## src/rtl/fetch_ctrl.sv

```systemverilog
// rtl/fetch_ctrl.sv - fetch-side PC owner, imem requester and IF/ID register writer
// Single outstanding fetch; a stalled response parks in a one-entry skid slot.
module fetch_ctrl #(
    parameter int                     ADDR_WIDTH  = 16,
    parameter int                     INSTR_WIDTH = 16,
    parameter logic [ADDR_WIDTH-1:0]  RESET_PC    = '0,
    parameter logic [ADDR_WIDTH-1:0]  PC_STEP     = ADDR_WIDTH'(1),
    parameter logic [INSTR_WIDTH-1:0] NOP_INSTR   = '0
) (
    input  logic                   clk_i,
    input  logic                   rst_i,
    input  logic                   stall_i,
    input  logic                   flush_i,
    input  logic [ADDR_WIDTH-1:0]  redirect_pc_i,
    output logic                   imem_req_o,
    output logic [ADDR_WIDTH-1:0]  imem_addr_o,
    input  logic                   imem_gnt_i,
    input  logic                   imem_rvalid_i,
    input  logic [INSTR_WIDTH-1:0] imem_rdata_i,
    output logic [ADDR_WIDTH-1:0]  pc_o,
    output logic                   if_id_valid_o,
    output logic [INSTR_WIDTH-1:0] if_id_instr_o,
    output logic [ADDR_WIDTH-1:0]  if_id_pc_o
);

    typedef enum logic [1:0] {S_REQ, S_WAIT, S_HOLD} state_t;

    state_t                 state_q, state_d;
    logic [ADDR_WIDTH-1:0]  pc_q, pc_d;
    logic                   squash_q, squash_d;
    logic                   skid_valid_q, skid_valid_d;
    logic [INSTR_WIDTH-1:0] skid_instr_q, skid_instr_d;
    logic [ADDR_WIDTH-1:0]  skid_pc_q, skid_pc_d;
    logic                   if_valid_q, if_valid_d;
    logic [INSTR_WIDTH-1:0] if_instr_q, if_instr_d;
    logic [ADDR_WIDTH-1:0]  if_pc_q, if_pc_d;

    always_ff @(posedge clk_i) begin
        if (rst_i) begin
            state_q      <= S_REQ;
            pc_q         <= RESET_PC;
            squash_q     <= 1'b0;
            skid_valid_q <= 1'b0;
            skid_instr_q <= NOP_INSTR;
            skid_pc_q    <= '0;
            if_valid_q   <= 1'b0;
            if_instr_q   <= NOP_INSTR;
            if_pc_q      <= '0;
        end else begin
            state_q      <= state_d;
            pc_q         <= pc_d;
            squash_q     <= squash_d;
            skid_valid_q <= skid_valid_d;
            skid_instr_q <= skid_instr_d;
            skid_pc_q    <= skid_pc_d;
            if_valid_q   <= if_valid_d;
            if_instr_q   <= if_instr_d;
            if_pc_q      <= if_pc_d;
        end
    end

    always_comb begin
        state_d      = state_q;
        pc_d         = pc_q;
        squash_d     = squash_q;
        skid_valid_d = skid_valid_q;
        skid_instr_d = skid_instr_q;
        skid_pc_d    = skid_pc_q;
        if_valid_d   = if_valid_q;
        if_instr_d   = if_instr_q;
        if_pc_d      = if_pc_q;

        // IF/ID bubbles unless stalled; a load below overrides the bubble
        if (flush_i || !stall_i) begin
            if_valid_d = 1'b0;
            if_instr_d = NOP_INSTR;
        end

        case (state_q)
            S_REQ: begin
                if (flush_i) begin
                    pc_d = redirect_pc_i;
                    if (imem_gnt_i) begin
                        state_d  = S_WAIT;
                        squash_d = 1'b1;
                    end
                end else if (imem_gnt_i) begin
                    state_d = S_WAIT;
                end
            end
            S_WAIT: begin
                if (imem_rvalid_i) begin
                    state_d = S_REQ;
                    if (squash_q) begin
                        squash_d = 1'b0;
                        if (flush_i) pc_d = redirect_pc_i;
                    end else if (flush_i) begin
                        pc_d = redirect_pc_i;
                    end else if (!stall_i) begin
                        if_valid_d = 1'b1;
                        if_instr_d = imem_rdata_i;
                        if_pc_d    = pc_q;
                        pc_d       = pc_q + PC_STEP;
                    end else begin
                        skid_valid_d = 1'b1;
                        skid_instr_d = imem_rdata_i;
                        skid_pc_d    = pc_q;
                        pc_d         = pc_q + PC_STEP;
                        state_d      = S_HOLD;
                    end
                end else if (flush_i) begin
                    squash_d = 1'b1;
                    pc_d     = redirect_pc_i;
                end
            end
            S_HOLD: begin
                if (flush_i) begin
                    skid_valid_d = 1'b0;
                    pc_d         = redirect_pc_i;
                    state_d      = S_REQ;
                end else if (!stall_i) begin
                    if_valid_d   = skid_valid_q;
                    if_instr_d   = skid_instr_q;
                    if_pc_d      = skid_pc_q;
                    skid_valid_d = 1'b0;
                    state_d      = S_REQ;
                end
            end
            default: state_d = S_REQ;
        endcase
    end

    assign imem_req_o    = (state_q == S_REQ) && !rst_i;
    assign imem_addr_o   = pc_q;
    assign pc_o          = pc_q;
    assign if_id_valid_o = if_valid_q;
    assign if_id_instr_o = if_instr_q;
    assign if_id_pc_o    = if_pc_q;

endmodule

```

## config.mk

```make
export PLATFORM = asap7
export DESIGN_NAME = fetch_ctrl
export DESIGN_NICKNAME = d
export VERILOG_FILES = /design/src/rtl/fetch_ctrl.sv
export SDC_FILE = /design/constraint.sdc
export NUM_CORES = 1
export LEC_CHECK = 0
export BUFFER_PORTS_ARGS = -buffer_cell BUFx2_ASAP7_75t_R
export CAP_MARGIN = 25
export CORE_ASPECT_RATIO = 0.9
export CORE_MARGIN = 0.75
export CORE_UTILIZATION = 60
export CORNER = TC
export CTS_BUF_LIST = BUFx4_ASAP7_75t_R BUFx8_ASAP7_75t_R
export CTS_CLUSTER_DIAMETER = 15
export DETAILED_ROUTE_END_ITERATION = 7
export PLACE_DENSITY = 0.95
export SETUP_SLACK_MARGIN = 2.0
export SYNTH_ARGS = -nofsm -noshare
export SYNTH_HDL_FRONTEND = slang
export SYNTH_SLANG_ARGS = --single-unit
```

## constraint.sdc

```tcl
# times in ps, capacitances in fF
create_clock -name clk_i -period 570 [get_ports clk_i]
set_input_delay 85.5 -clock clk_i [delete_from_list [all_inputs] [get_ports clk_i]]
set_output_delay 85.5 -clock clk_i [all_outputs]
set_load 2 [all_outputs]
```

# After elaboration in Yosys (flattened, before gate mapping)
# Cells that the tools add are included.
[word_totals] elab_cells=87 in_bits=38 ff_bits=85 output_inout_bits=66 rom_bits=0 mem_bits_rw=0 memories=0 latchBits=0
[classes] n_bitwise=2 n_addsub=1 n_eq_ne=13 n_reduce_logical=14 multipliers=0 n_div=0 mux=48 magnitude_cmp=0 shifts=0
[ops] cell="2-to-1 mux 16 bit" count=17
[ops] cell="one-hot mux 16 bit (2 select lines)" count=3
[ops] cell="!= test 2 bit, second input constant" count=9
[ops] cell="2-to-1 mux 1 bit" count=17
[ops] cell="adder 16 x 1 -> 16 bit, second input constant" count=1
[ops] cell="2-to-1 mux 2 bit" count=7
[ops] cell="AND reduction 7 bit" count=1
[ops] cell="!= test 3 bit, second input constant" count=2
[ops] cell="one-hot mux 1 bit (2 select lines)" count=3
[ops] cell="one-hot mux 2 bit (3 select lines)" count=1
[ops] cell="AND reduction 6 bit" count=1
[ops] cell="nonzero test 2 bit" count=3
[ops] cell="AND reduction 5 bit" count=1
[ops] cell="AND reduction 4 bit" count=1
[ops] cell="AND reduction 3 bit" count=1
[ops] cell="equality test 2 x 1 -> 1 bit, second input constant" count=1
[ops] cell="equality test 2 bit, second input constant" count=1
[ops] cell="zero test 1 bit" count=2
[ops] cell="zero test 2 bit" count=1
[ops] cell="NOT 1 bit" count=2
[ops] cell="OR reduction 2 bit" count=1
[ops] cell="logical AND 1 bit" count=1
[ops] cell="logical OR 1 bit" count=1

# Logic depth before layout (Yosys ltp)
# Gate-level depths: netlist (run 1).
[logic_depth] depth_word=8 mapped_depth=8 mapped_depth_nobuf=5

# Worst setup path after synthesis (run 1)
# OpenSTA, ideal clock, no wires.
[synth_path] path_type="in2reg" startpoint="input port imem_rvalid_i" endpoint="register if_pc_q[8], in the netlist if_id_pc_o[8]" setup_ps=17.9 path_stages=6 required_time_ps=552.1 path_buffers=1 slack_ps=282.0 t_arrival_ps=270.0 path_cell_list="NAND2x1 > OR5x1 > NAND2x1 > BUFx2 > OA211x2 > OA21x2"
[synth_via] elab_chain_cells=2
[synth_rtl] element="start, declared" line="18" rtl="input logic imem_rvalid_i,"
[synth_rtl] element="!= test 2 bit (no line)"
[synth_rtl] element="AND reduction 7 bit (no line)"
[synth_rtl] element="end signal, assigned" line="58" rtl="if_pc_q <= if_pc_d;"
[synth_rtl] element="end, declared" line="36" rtl="logic [ADDR_WIDTH-1:0] if_pc_q, if_pc_d;"
# No other way between the ends.
# A chain may end at the register's enable or synchronous reset.

# Final worst setup path (run 1)
[layout_path] startpoint="register state_q[0]" endpoint="register if_pc_q[0], in the netlist if_id_pc_o[0]"
[layout_via] elab_chain_cells=3 word_cells_on_any_way=11 classes_between="8 x eq/ne; 1 x mux; 2 x reduce/logical"
[layout_rtl] element="start, declared" line="28" rtl="state_t state_q, state_d;"
[layout_rtl] element="start signal, assigned" line="50" rtl="state_q <= state_d;"
[layout_rtl] element="equality test 2 bit or equality test 2 x 1 -> 1 bit (tied branches)" line="79" rtl="case (state_q)"
[layout_rtl] element="!= test 2 bit (no line) or nonzero test 2 bit (tied branches)"
[layout_rtl] element="AND reduction 7 bit (no line)"
# Several ways; a longest one is shown, not always the timed one.

==> flow_summary.json, run 1 <==
{
  "chipWidth_um": 12.27,
  "power.leakage_nw": 66.46,
  "hold_violations": 0,
  "startpoint": "state_q[0]$_SDFFE_PP0P_",
  "cts_max_level": 3,
  "final_common_cell": "BUFx2",
  "finalSetupViolCount": 0,
  "first_pass_iters": 4,
  "fin_nets": 610,
  "drv_cap": 0,
  "wirelength_um": 1277,
  "final_cell_mix": "103 x BUFx2, 85 x DFFHQNx1, 73 x INVx1, 58 x NAND2x1, 58 x OA211x2",
  "numCtsBuffers": 9,
  "yosys_warnings": 1,
  "internal_power_w": 0.0002390,
  "post-route-cell-area_um2": 70.65,
  "clk_pin_slew_ps": 30,
  "p_sw_w": 0.0001022,
  "drtIter0Drc": 127,
  "yosysSeqAreaShare": 0.3954,
  "cp-start-kind": "flip-flop",
  "cts.sinks": 85,
  "grt_pass1_wl_um": 2050,
  "num_antenna_cells": 0,
  "cts_root_buf": "BUFx4",
  "worstSetupEndpointType": "flip-flop",
  "cts_resized": 0,
  "syn_inst": 505,
  "syn-num-nets": 543,
  "powerDensity_nw_per_um2": 4830,
  "seq_power_share": 0.545,
  "grt-ovfl-total": 0,
  "total_power_w": 0.0003413,
  "fp.coreArea_um2": 101.6,
  "ant_nets": 0,
  "min_from": "imem_gnt_i",
  "vdd_ir_drop_max_mv": 2.136,
  "route.detailed.drc": 0,
  "clockBufferDepth": 2,
  "rsz0062_at_grt": "no",
  "io_pins": 104,
  "drive_gt1_frac": 0.4246,
  "min_period_ps": 382.3,
  "ys_ff_latch": 85,
  "die_area_um2": 137.4,
  "swShare": 0.2996,
  "wire_per_inst_um": 1.974,
  "globalplace.congestion": 0.5469,
  "synth-async-reset-ratio": 0,
  "arrival_ps": 435,
  "vias_per_cell": 7.592,
  "slew_viol_final": 0,
  "cp_data_required_time_ps": 623,
  "hp-class": "in -> reg",
  "grt_max_degree": 67,
  "rr_startpoint": "state_q[0]$_SDFFE_PP0P_",
  "grt_pass1_vias": 4607,
  "fillers": 487,
  "num_vias": 4912,
  "hpwl_um": 879.9,
  "cts_setup_buffers": 0,
  "cts_tree": "built",
  "yosysUniqueCellTypes": 31,
  "maxSlewHeadroom": 0.4737,
  "clock_latency_ps": 66,
  "synth-main-ff-cell": "DFFHQNx1",
  "tns_ps": 0,
  "max_clock_freq_mhz": 2616,
  "die_h_um": 11.20,
  "rows": 35,
  "start_util": 0.6172,
  "avgSynthCellArea_um2": 0.1241,
  "finClkSkew_ps": 5.033,
  "grt_usage": 0.1131,
  "status": "finished clean",
  "cts_hold_buffers": 0,
  "syn_area_um2": 62.68,
  "placed_cell_area_um2": 68.70,
  "combinationalPowerShare": 0.129,
  "worst_pin_slew_ps": 168.4,
  "finalCritPeriodShare": 0.6707,
  "io_buffers": 103,
  "p_clk_frac": 0.325,
  "synthToLayoutAreaGrowth_pct": 12.72,
  "crit_type": "reg -> reg",
  "worstPathMaxFanout": 33
}
-- power by group through the flow --
stage | combinational (W) | clock [W] | sequential [W]
3_3_place_gp | 0.0000432 | 0 | 0.000194
3_5_place_dp | 0.0000439 | 0 | 0.000194
2_1_floorplan | 0.0000338 | 0 | 0.000193
6_report | 0.0000442 | 0.000111 | 0.000186
4_1_cts | 0.0000440 | 0.000112 | 0.000186
5_1_grt | 0.0000462 | 0.000117 | 0.000186
-- final cells by class --
cell class	count	area (µm²)	share of cell area
Sequential cell	85	24.79	0.3508
Multi-Input combinational cell	292	30.46	0.4311
Timing Repair Buffer	109	8.092	0.1145
Clock buffer	9	0.9185	0.01300
Inverter	75	3.324	0.04705
Clock inverter	7	1.035	0.01465
Tap cell	70	2.041	0.02889
-- per-layer routing --
metal	vias to the layer above	GRT usage	part of all wire	routed length, µm
M7	-	0	0	0
M6	0	0	0	0
M5	0	0.04345	0.051	65
M4	89	0.02833	0.14	174
M3	412	0.2222	0.47	605
M2	2540	0.2595	0.34	432
M1	1871	-	-	-
-- kinds of logic (layout without fill, tap and decap cells) --
| kind of cell | count (synthesis) | in the layout | share of synthesized area |
|---|---|---|---|
| AO/OA/AOI/OAI | 137 | 137 | 0.2591 |
| XOR/XNOR | 2 | 2 | 0.005350 |
| buffers and inverters | 128 | 200 | 0.1186 |
| flip-flops | 85 | 85 | 0.3954 |
| AND/OR/NAND/NOR | 153 | 153 | 0.2214 |
-- Yosys cell counts, types with 3 or more instances --
master / n / area, µm²
OAI21x1: 4 / 0.4666
NOR2x1: 19 / 1.662
OA21x2: 25 / 2.552
NAND2x1: 58 / 5.074
INVx1: 74 / 3.237
AO32x1: 3 / 0.3499
OR5x1: 6 / 0.6998
OR3x1: 11 / 0.9623
AOI21x1: 5 / 0.5832
OA211x2: 58 / 6.765
DFFHQNx1: 85 / 24.79
AND3x1: 22 / 1.925
OR2x2: 7 / 0.6124
OA222x2: 15 / 2.624
AO21x1: 18 / 1.575
BUFx3: 3 / 0.2624
AND2x2: 10 / 0.8748
OR4x1: 15 / 1.531
BUFx2: 47 / 3.426
BUFx6f: 3 / 0.4374
AO22x1: 5 / 0.6561
-- metrics by stage --
step	utilization	worst slack (ps)	hold WS [ps]	cells
floorplan	-	282.0	62.49	505
global placement	0.6765	182.6	65.30	631
detailed placement	0.6765	177.9	66.30	631
CTS	0.6958	199.3	39.64	647
global route	0.6958	181.9	36.91	647
finish	0.6958	187.7	40.17	647
-- path summary, 6_finish.rpt --
check                                              endpoint  slack, ps  cells past startpoint
worst max-delay path             if_id_pc_o[0]$_SDFFE_PP0P_        188                      6
worst min-delay path                state_q[0]$_SDFFE_PP0P_         40                      2
worst max register to register   if_id_pc_o[0]$_SDFFE_PP0P_        188                      6
worst min register to register  imem_addr_o[5]$_SDFFE_PP0P_         66                      1
-- critical path, cell delays in order (launching register included) --
cell,delay [ps]
DFFHQNx1,98
INVx1,42
OR4x1,45
BUFx3,44
NAND2x1,67
OA211x2,41
OA21x2,22
-- flip-flops by register name (all words and copies together) (netlist names) --
register and flops:
state_q 2, if_id_instr_o 16, if_id_pc_o 16, skid_valid_q 1, if_id_valid_o 1, imem_addr_o 16, squash_q 1, skid_instr_q 16
skid_pc_q 16
Power figures use the tool's default switching activity.
==> inputs of run 2 (changes only) <==
--- a/config.mk
+++ b/config.mk
@@ -9,12 +9,12 @@
 export CAP_MARGIN = 25
 export CORE_ASPECT_RATIO = 0.9
 export CORE_MARGIN = 0.75
-export CORE_UTILIZATION = 60
+export CORE_UTILIZATION = 51
 export CORNER = TC
 export CTS_BUF_LIST = BUFx4_ASAP7_75t_R BUFx8_ASAP7_75t_R
 export CTS_CLUSTER_DIAMETER = 15
 export DETAILED_ROUTE_END_ITERATION = 7
-export PLACE_DENSITY = 0.95
+export PLACE_DENSITY = 0.89
 export SETUP_SLACK_MARGIN = 2.0
 export SYNTH_ARGS = -nofsm -noshare
 export SYNTH_HDL_FRONTEND = slang
==> constraint.sdc (replaced) <==
# times in ps, capacitances in fF
create_clock -name clk_i -period 332 [get_ports clk_i]
set_input_delay 49.8 -clock clk_i [delete_from_list [all_inputs] [get_ports clk_i]]
set_output_delay 49.8 -clock clk_i [all_outputs]
set_load 2 [all_outputs]
==> run 2 against run 1 <==
  * Via count about the same
  * Highest routed layer unchanged
  * Non-clock buffer count increased by 6
  * Combinational power increased by 76%
  * First-iteration DRC count increased by 38%
  * Count of clock-buffer cells in the layout increased by 5
==> flow_summary.json, run 2 (synthesis results as in run 1) <==
{
  "status": "finished clean",
  "r2r-end": "if_id_pc_o[1]$_SDFFE_PP0P_",
  "drive_gt1_frac": 0.4296,
  "internal_power_w": 0.0004330,
  "worstSetupEndpoint": "if_id_pc_o[1]$_SDFFE_PP0P_",
  "rr_worst_depth": 5,
  "clk_pin_slew_ps": 25,
  "finalSetupViolCount": 0,
  "worst_pin_slew_ps": 142.4,
  "crit_path_top_delay_cell": "DFFHQNx1",
  "crit_type": "reg -> reg",
  "maxSlewHeadroom": 0.5551,
  "vias_per_cell": 7.470,
  "cp-start-kind": "flip-flop",
  "swShare": 0.2554,
  "io_buffers": 103,
  "final_common_cell": "BUFx2",
  "tns_ps": 0,
  "cp_data_required_time_ps": 384,
  "finalCritPeriodShare": 0.8726,
  "power.leakage_nw": 67.30,
  "final_core_util": 0.5942,
  "min_period_ps": 289.7,
  "wire_per_inst_um": 2.024,
  "route.detailed.drc": 0,
  "synthToLayoutAreaGrowth_pct": 13.45,
  "ant_nets": 0,
  "finClkSkew_ps": 3.985,
  "wl_m4_um": 155,
  "io_pins": 104,
  "place_ws_ps": 45.25,
  "seq_power_share": 0.549,
  "clock_latency_ps": 64,
  "cts_tree": "built",
  "max_clock_freq_mhz": 3452,
  "drtIter0Drc": 175,
  "cts_setup_buffers": 0,
  "grt_max_degree": 66,
  "cts_max_level": 3,
  "globalplace.congestion": 0.5432,
  "first_pass_iters": 4,
  "slew_viol_final": 0,
  "start_util": 0.5238,
  "p_sw_w": 0.0001486,
  "rr_startpoint": "state_q[0]$_SDFFE_PP0P_",
  "clockBufferDepth": 2,
  "rsz0062_at_grt": "no",
  "hold_violations": 0,
  "fp.coreArea_um2": 119.7,
  "cts.sinks": 85,
  "hp-class": "in -> reg",
  "route.m3.wl_um": 633,
  "grt_usage": 0.1028,
  "grt_pass1_wl_um": 2155,
  "worstPathMaxFanout": 16,
  "worstSetupEndpointType": "flip-flop",
  "final_cell_mix": "103 x BUFx2, 85 x DFFHQNx1, 73 x INVx1, 58 x NAND2x1, 58 x OA211x2",
  "wirelength_um": 1332,
  "top_layer": "M5",
  "combinationalPowerShare": 0.134,
  "post-route-cell-area_um2": 71.11,
  "p_clk_frac": 0.317,
  "wl_m2_um": 481,
  "fin_nets": 616,
  "drv_cap": 0,
  "die_h_um": 12.02,
  "vdd_ir_drop_max_mv": 2.442,
  "grt_pass1_vias": 4582,
  "die_area_um2": 158.4,
  "cts_root_buf": "BUFx4",
  "rows": 38,
  "powerDensity_nw_per_um2": 8181,
  "cpPeakStageDelay_ps": 81,
  "hpwl_um": 927.1,
  "startpoint": "state_q[0]$_SDFFE_PP0P_",
  "num_vias": 4915,
  "cts_resized": 0,
  "setup_ws_ps": 42.28,
  "placed_cell_area_um2": 69.46,
  "total_power_w": 0.0005817,
  "chipWidth_um": 13.19,
  "r2r_slack_ps": 42,
  "numCtsBuffers": 9,
  "arrival_ps": 342,
  "num_antenna_cells": 0,
  "path_cells": "INVx1, OR4x1, NAND2x1, OA211x2, OA21x2",
  "grt-ovfl-total": 0,
  "cts_hold_buffers": 0
}
run 2: stage by stage:
stage               hold slack, ps  cells
finish                       9.208    658
CTS                          7.651    658
global placement             65.03    643
detailed placement           66.35    643
global route                 6.306    658
floorplan                    60.46    505
run 2: cell type report:
type	instances	area [µm²]
Sequential cell	85	24.79
Timing Repair Buffer	115	8.675
Inverter	75	3.324
Fill cell	626	48.57
Clock buffer	14	1.575
Tap cell	76	2.216
Multi-Input combinational cell	292	30.46
Clock inverter	1	0.07290
run 2: power groups by stage:
stage / combinational, W / clock (W) / sequential [W]
6_report: 0.0000780 / 0.000185 / 0.000319
5_1_grt: 0.0000819 / 0.000195 / 0.000320
4_1_cts: 0.0000781 / 0.000185 / 0.000319
3_5_place_dp: 0.0000778 / 0 / 0.000332
3_3_place_gp: 0.0000767 / 0 / 0.000332
2_1_floorplan: 0.0000579 / 0 / 0.000331
run 2: metal layers:
layer / up-vias / global-route usage
M3: 371 / 0.1970
M5: 0 / 0.04240
M4: 83 / 0.02664
M2: 2578 / 0.2391
M7: - / 0
M1: 1883 / -
M6: 0 / 0
run 2: critical path: cells and delay by family (launching register included):
family	cells	cell delay, ps
buffers and inverters	1	35
and+or+nand+nor	2	96
AOI/OAI and AO/OA	2	62
DFF	1	81
run 2: how the worst min path moves through the flow:
stage	from	endpoint	slack, ps	depth (start not counted)
6_report	imem_gnt_i	state_q[0]$_SDFFE_PP0P_	9	2
5_1_grt	imem_gnt_i	state_q[0]$_SDFFE_PP0P_	6	2
4_1_cts	imem_gnt_i	state_q[0]$_SDFFE_PP0P_	8	2
3_5_place_dp	imem_addr_o[5]$_SDFFE_PP0P_	imem_addr_o[5]$_SDFFE_PP0P_	66	1
3_3_place_gp	imem_addr_o[5]$_SDFFE_PP0P_	imem_addr_o[5]$_SDFFE_PP0P_	65	1
2_1_floorplan	imem_gnt_i	state_q[0]$_SDFFE_PP0P_	60	1
==> inputs of run 3 (changes only) <==
--- a/config.mk
+++ b/config.mk
@@ -5,11 +5,12 @@
 export SDC_FILE = /design/constraint.sdc
 export NUM_CORES = 1
 export LEC_CHECK = 0
+export ABC_AREA = 1
 export BUFFER_PORTS_ARGS = -buffer_cell BUFx2_ASAP7_75t_R
 export CAP_MARGIN = 25
-export CORE_ASPECT_RATIO = 0.9
+export CORE_ASPECT_RATIO = 1.4
 export CORE_MARGIN = 0.75
-export CORE_UTILIZATION = 51
+export CORE_UTILIZATION = 52
 export CORNER = TC
 export CTS_BUF_LIST = BUFx4_ASAP7_75t_R BUFx8_ASAP7_75t_R
 export CTS_CLUSTER_DIAMETER = 15
==> run 3 against run 2 <==
  * Sequential cell count unchanged
  * Wire length increased by 8.5%
  * Register-to-register slack got worse by 24 ps
  * Largest power group unchanged
  * Utilization decreased by 0.65 points
  * Non-clock buffer count increased by 3
  * Power increased by 7.3%
  * Highest routed layer unchanged
  * Fmax decreased by 7.7%
  * Global-route usage decreased by 0.34 points
  * Die area increased by 12%
  * Clock skew increased by 0.47 ps
  * Critical path depth increased by 2
==> flow_summary.json, run 3 <==
{
  "status": "finished clean",
  "tns_ps": 0,
  "cts.sinks": 85,
  "wirelength_um": 1445,
  "syn_inst": 585,
  "cts_setup_buffers": 0,
  "hold-worst-slack_ps": 5.807,
  "grt_pass1_wl_um": 2340,
  "syn_area_um2": 72.32,
  "crit_path_top_delay_cell": "DFFHQNx1",
  "syn-num-nets": 623,
  "chipWidth_um": 11.47,
  "wire_per_inst_um": 1.899,
  "finalSetupViolCount": 0,
  "first_pass_iters": 4,
  "synthTopCellsByArea": "DFFHQNx1 34%, OA21x2 9.7%, AO21x1 6.2%, AOI21x1 6.0%, NOR2x1 5.1%",
  "grt_max_degree": 46,
  "whs_path_depth": 3,
  "rows": 51,
  "clk_pin_slew_ps": 27,
  "vias_per_cell": 6.930,
  "cts_max_level": 3,
  "cpPeakStageDelay_ps": 78,
  "ff_latch_area_um2": 24.80,
  "holdPathEnd": "if_id_instr_o[7]$_SDFF_PP0_",
  "clock_latency_ps": 65,
  "final_common_cell": "BUFx2",
  "hp-class": "in -> reg",
  "fillers": 721,
  "drtIter0Drc": 128,
  "min_from": "imem_rdata_i[7]",
  "num_vias": 5274,
  "worst_pin_slew_ps": 161.9,
  "clockBufferDepth": 2,
  "hpwl_um": 1104,
  "ant_nets": 0,
  "arrival_ps": 366,
  "rr_worst_depth": 7,
  "min_period_ps": 314.0,
  "r2r_slack_ps": 18,
  "powerDensity_nw_per_um2": 7764,
  "finalCritPeriodShare": 0.9458,
  "power.leakage_nw": 70.02,
  "ys_top_cells_by_count": "85 x DFFHQNx1, 79 x INVx1, 69 x OA21x2",
  "synth-async-reset-ratio": 0,
  "worstPathMaxFanout": 23,
  "cp_data_required_time_ps": 384,
  "cts_tree": "built",
  "globalplace.congestion": 0.6100,
  "worstSetupEndpointType": "flip-flop",
  "ys_ff_latch": 85,
  "fin_nets": 693,
  "synthToLayoutAreaGrowth_pct": 11.19,
  "io_buffers": 103,
  "final_cell_mix": "103 x BUFx2, 84 x DFFHQNx1, 79 x INVx1, 69 x OA21x2, 51 x AO21x1",
  "maxSlewHeadroom": 0.4942,
  "route.m3.wl_um": 764,
  "numCtsBuffers": 9,
  "cts_resized": 0,
  "yosys_warnings": 1,
  "io_pins": 104,
  "route.detailed.drc": 0,
  "cts_root_buf": "BUFx4",
  "avgSynthCellArea_um2": 0.1236,
  "vdd_ir_drop_max_mv": 2.853,
  "slew_viol_final": 0,
  "grt-ovfl-total": 0,
  "yosysSeqAreaShare": 0.3427,
  "die_h_um": 15.45,
  "cp-start-kind": "flip-flop",
  "fp.coreArea_um2": 136.8,
  "hold_violations": 0,
  "yosysUniqueCellTypes": 32,
  "synth_top_area_share": 0.3427,
  "die_area_um2": 177.2,
  "wl_m2_um": 472,
  "drive_gt1_frac": 0.3642,
  "finClkSkew_ps": 4.454,
  "rsz0062_at_grt": "no",
  "drv_cap": 0,
  "start_util": 0.5286,
  "rr_startpoint": "state_q[0]$_SDFFE_PP0P_",
  "synth_most_common_cell": "DFFHQNx1",
  "multi_input_area_um2": 38.23,
  "crit_type": "reg -> reg",
  "num_antenna_cells": 0,
  "cts_hold_buffers": 0,
  "path_cells": "BUFx3, NOR2x2, NAND3x1, NOR2x1, AO21x1, AO21x1, NOR2x1",
  "instances_no_fill": 761,
  "wl_m4_um": 143,
  "post-route-cell-area_um2": 80.41,
  "yosysTopAreaCell": "DFFHQNx1",
  "placed_cell_area_um2": 78.86,
  "r2r-end": "imem_addr_o[2]$_SDFFE_PP0P_",
  "grt_pass1_vias": 5190,
  "synth-main-ff-cell": "DFFHQNx1",
  "grt_usage": 0.09933,
  "dp_cells": 746,
  "max_clock_freq_mhz": 3185
}
[run 3: changes by cell type after synthesis, sizes merged, moves of 27 or more]
cell,previous run,this run
OA211,58,7
NAND2,58,31
OA21,25,69
NOR2,19,52
AOI21,5,37
AO21,18,51
[run 3: worst max-delay path, delay by kind of cell, from the launching register on]
| kind | cells | cell delay (ps) |
|---|---|---|
| AO/OA/AOI/OAI | 2 | 52 |
| buffers and inverters | 1 | 53 |
| flip-flops | 1 | 78 |
| AND/OR/NAND/NOR | 4 | 116 |
[run 3: cells by family (layout without fill, tap and decap cells)]
kind of cell	after synthesis	in the layout	share of synthesized area
compound gates	223	223	0.3419
buf+inv	142	216	0.1286
simple gates	135	135	0.1867
flops	85	85	0.3427
[run 3: worst max path at each step]
stage                     depth (start not counted)                   startpoint                           end  slack, ps
after CTS                                         6      state_q[1]$_SDFFE_PP0P_     skid_pc_q[9]$_SDFFE_PP0P_         13
after global placement                            7      state_q[0]$_SDFFE_PP0P_   imem_addr_o[2]$_SDFFE_PP0P_         25
after floorplan                                   8  imem_addr_o[0]$_SDFFE_PP0P_  imem_addr_o[15]$_SDFFE_PP0P_         76
final                                             7      state_q[0]$_SDFFE_PP0P_   imem_addr_o[2]$_SDFFE_PP0P_         18
after detailed placement                          6      state_q[1]$_SDFFE_PP0P_    skid_pc_q[14]$_SDFFE_PP0P_         16
after global routing                              7      state_q[0]$_SDFFE_PP0P_   imem_addr_o[2]$_SDFFE_PP0P_          5
[run 3: final cells by class]
cell class,count,share of cell area
sequential,85,0.3084
timing repair buffer,118,0.1126
inverter,83,0.04751
tap,102,0.03699
clock buffer,10,0.01360
clock inverter,5,0.005440
multi-input combinational,358,0.4754
[run 3: per-layer routing]
layer / part of all wire / global-route usage
M6: 0 / 0
M5: 0.044 / 0.03335
M7: 0 / 0
M3: 0.53 / 0.2159
M4: 0.099 / 0.03281
M2: 0.33 / 0.1976
[run 3: report_power, final]
part	switching [W]	total (W)	leakage (nW)	internal [W]
registers	0.0000116	0.000326	18.8	0.000315
clock network	0.000110	0.000176	1.82	0.0000666
logic	0.0000692	0.000122	49.3	0.0000527
[run 3: metrics by stage]
stage / setup WS (ps) / total power (W) / util
after CTS: 12.96 / 0.0006237 / 0.5876
after floorplan: 76.15 / 0.0004388 / -
after global routing: 5.023 / 0.0006399 / 0.5877
after detailed placement: 16.12 / 0.0004610 / 0.5764
after global placement: 24.62 / 0.0004588 / 0.5764
final: 18.00 / 0.0006243 / 0.5877
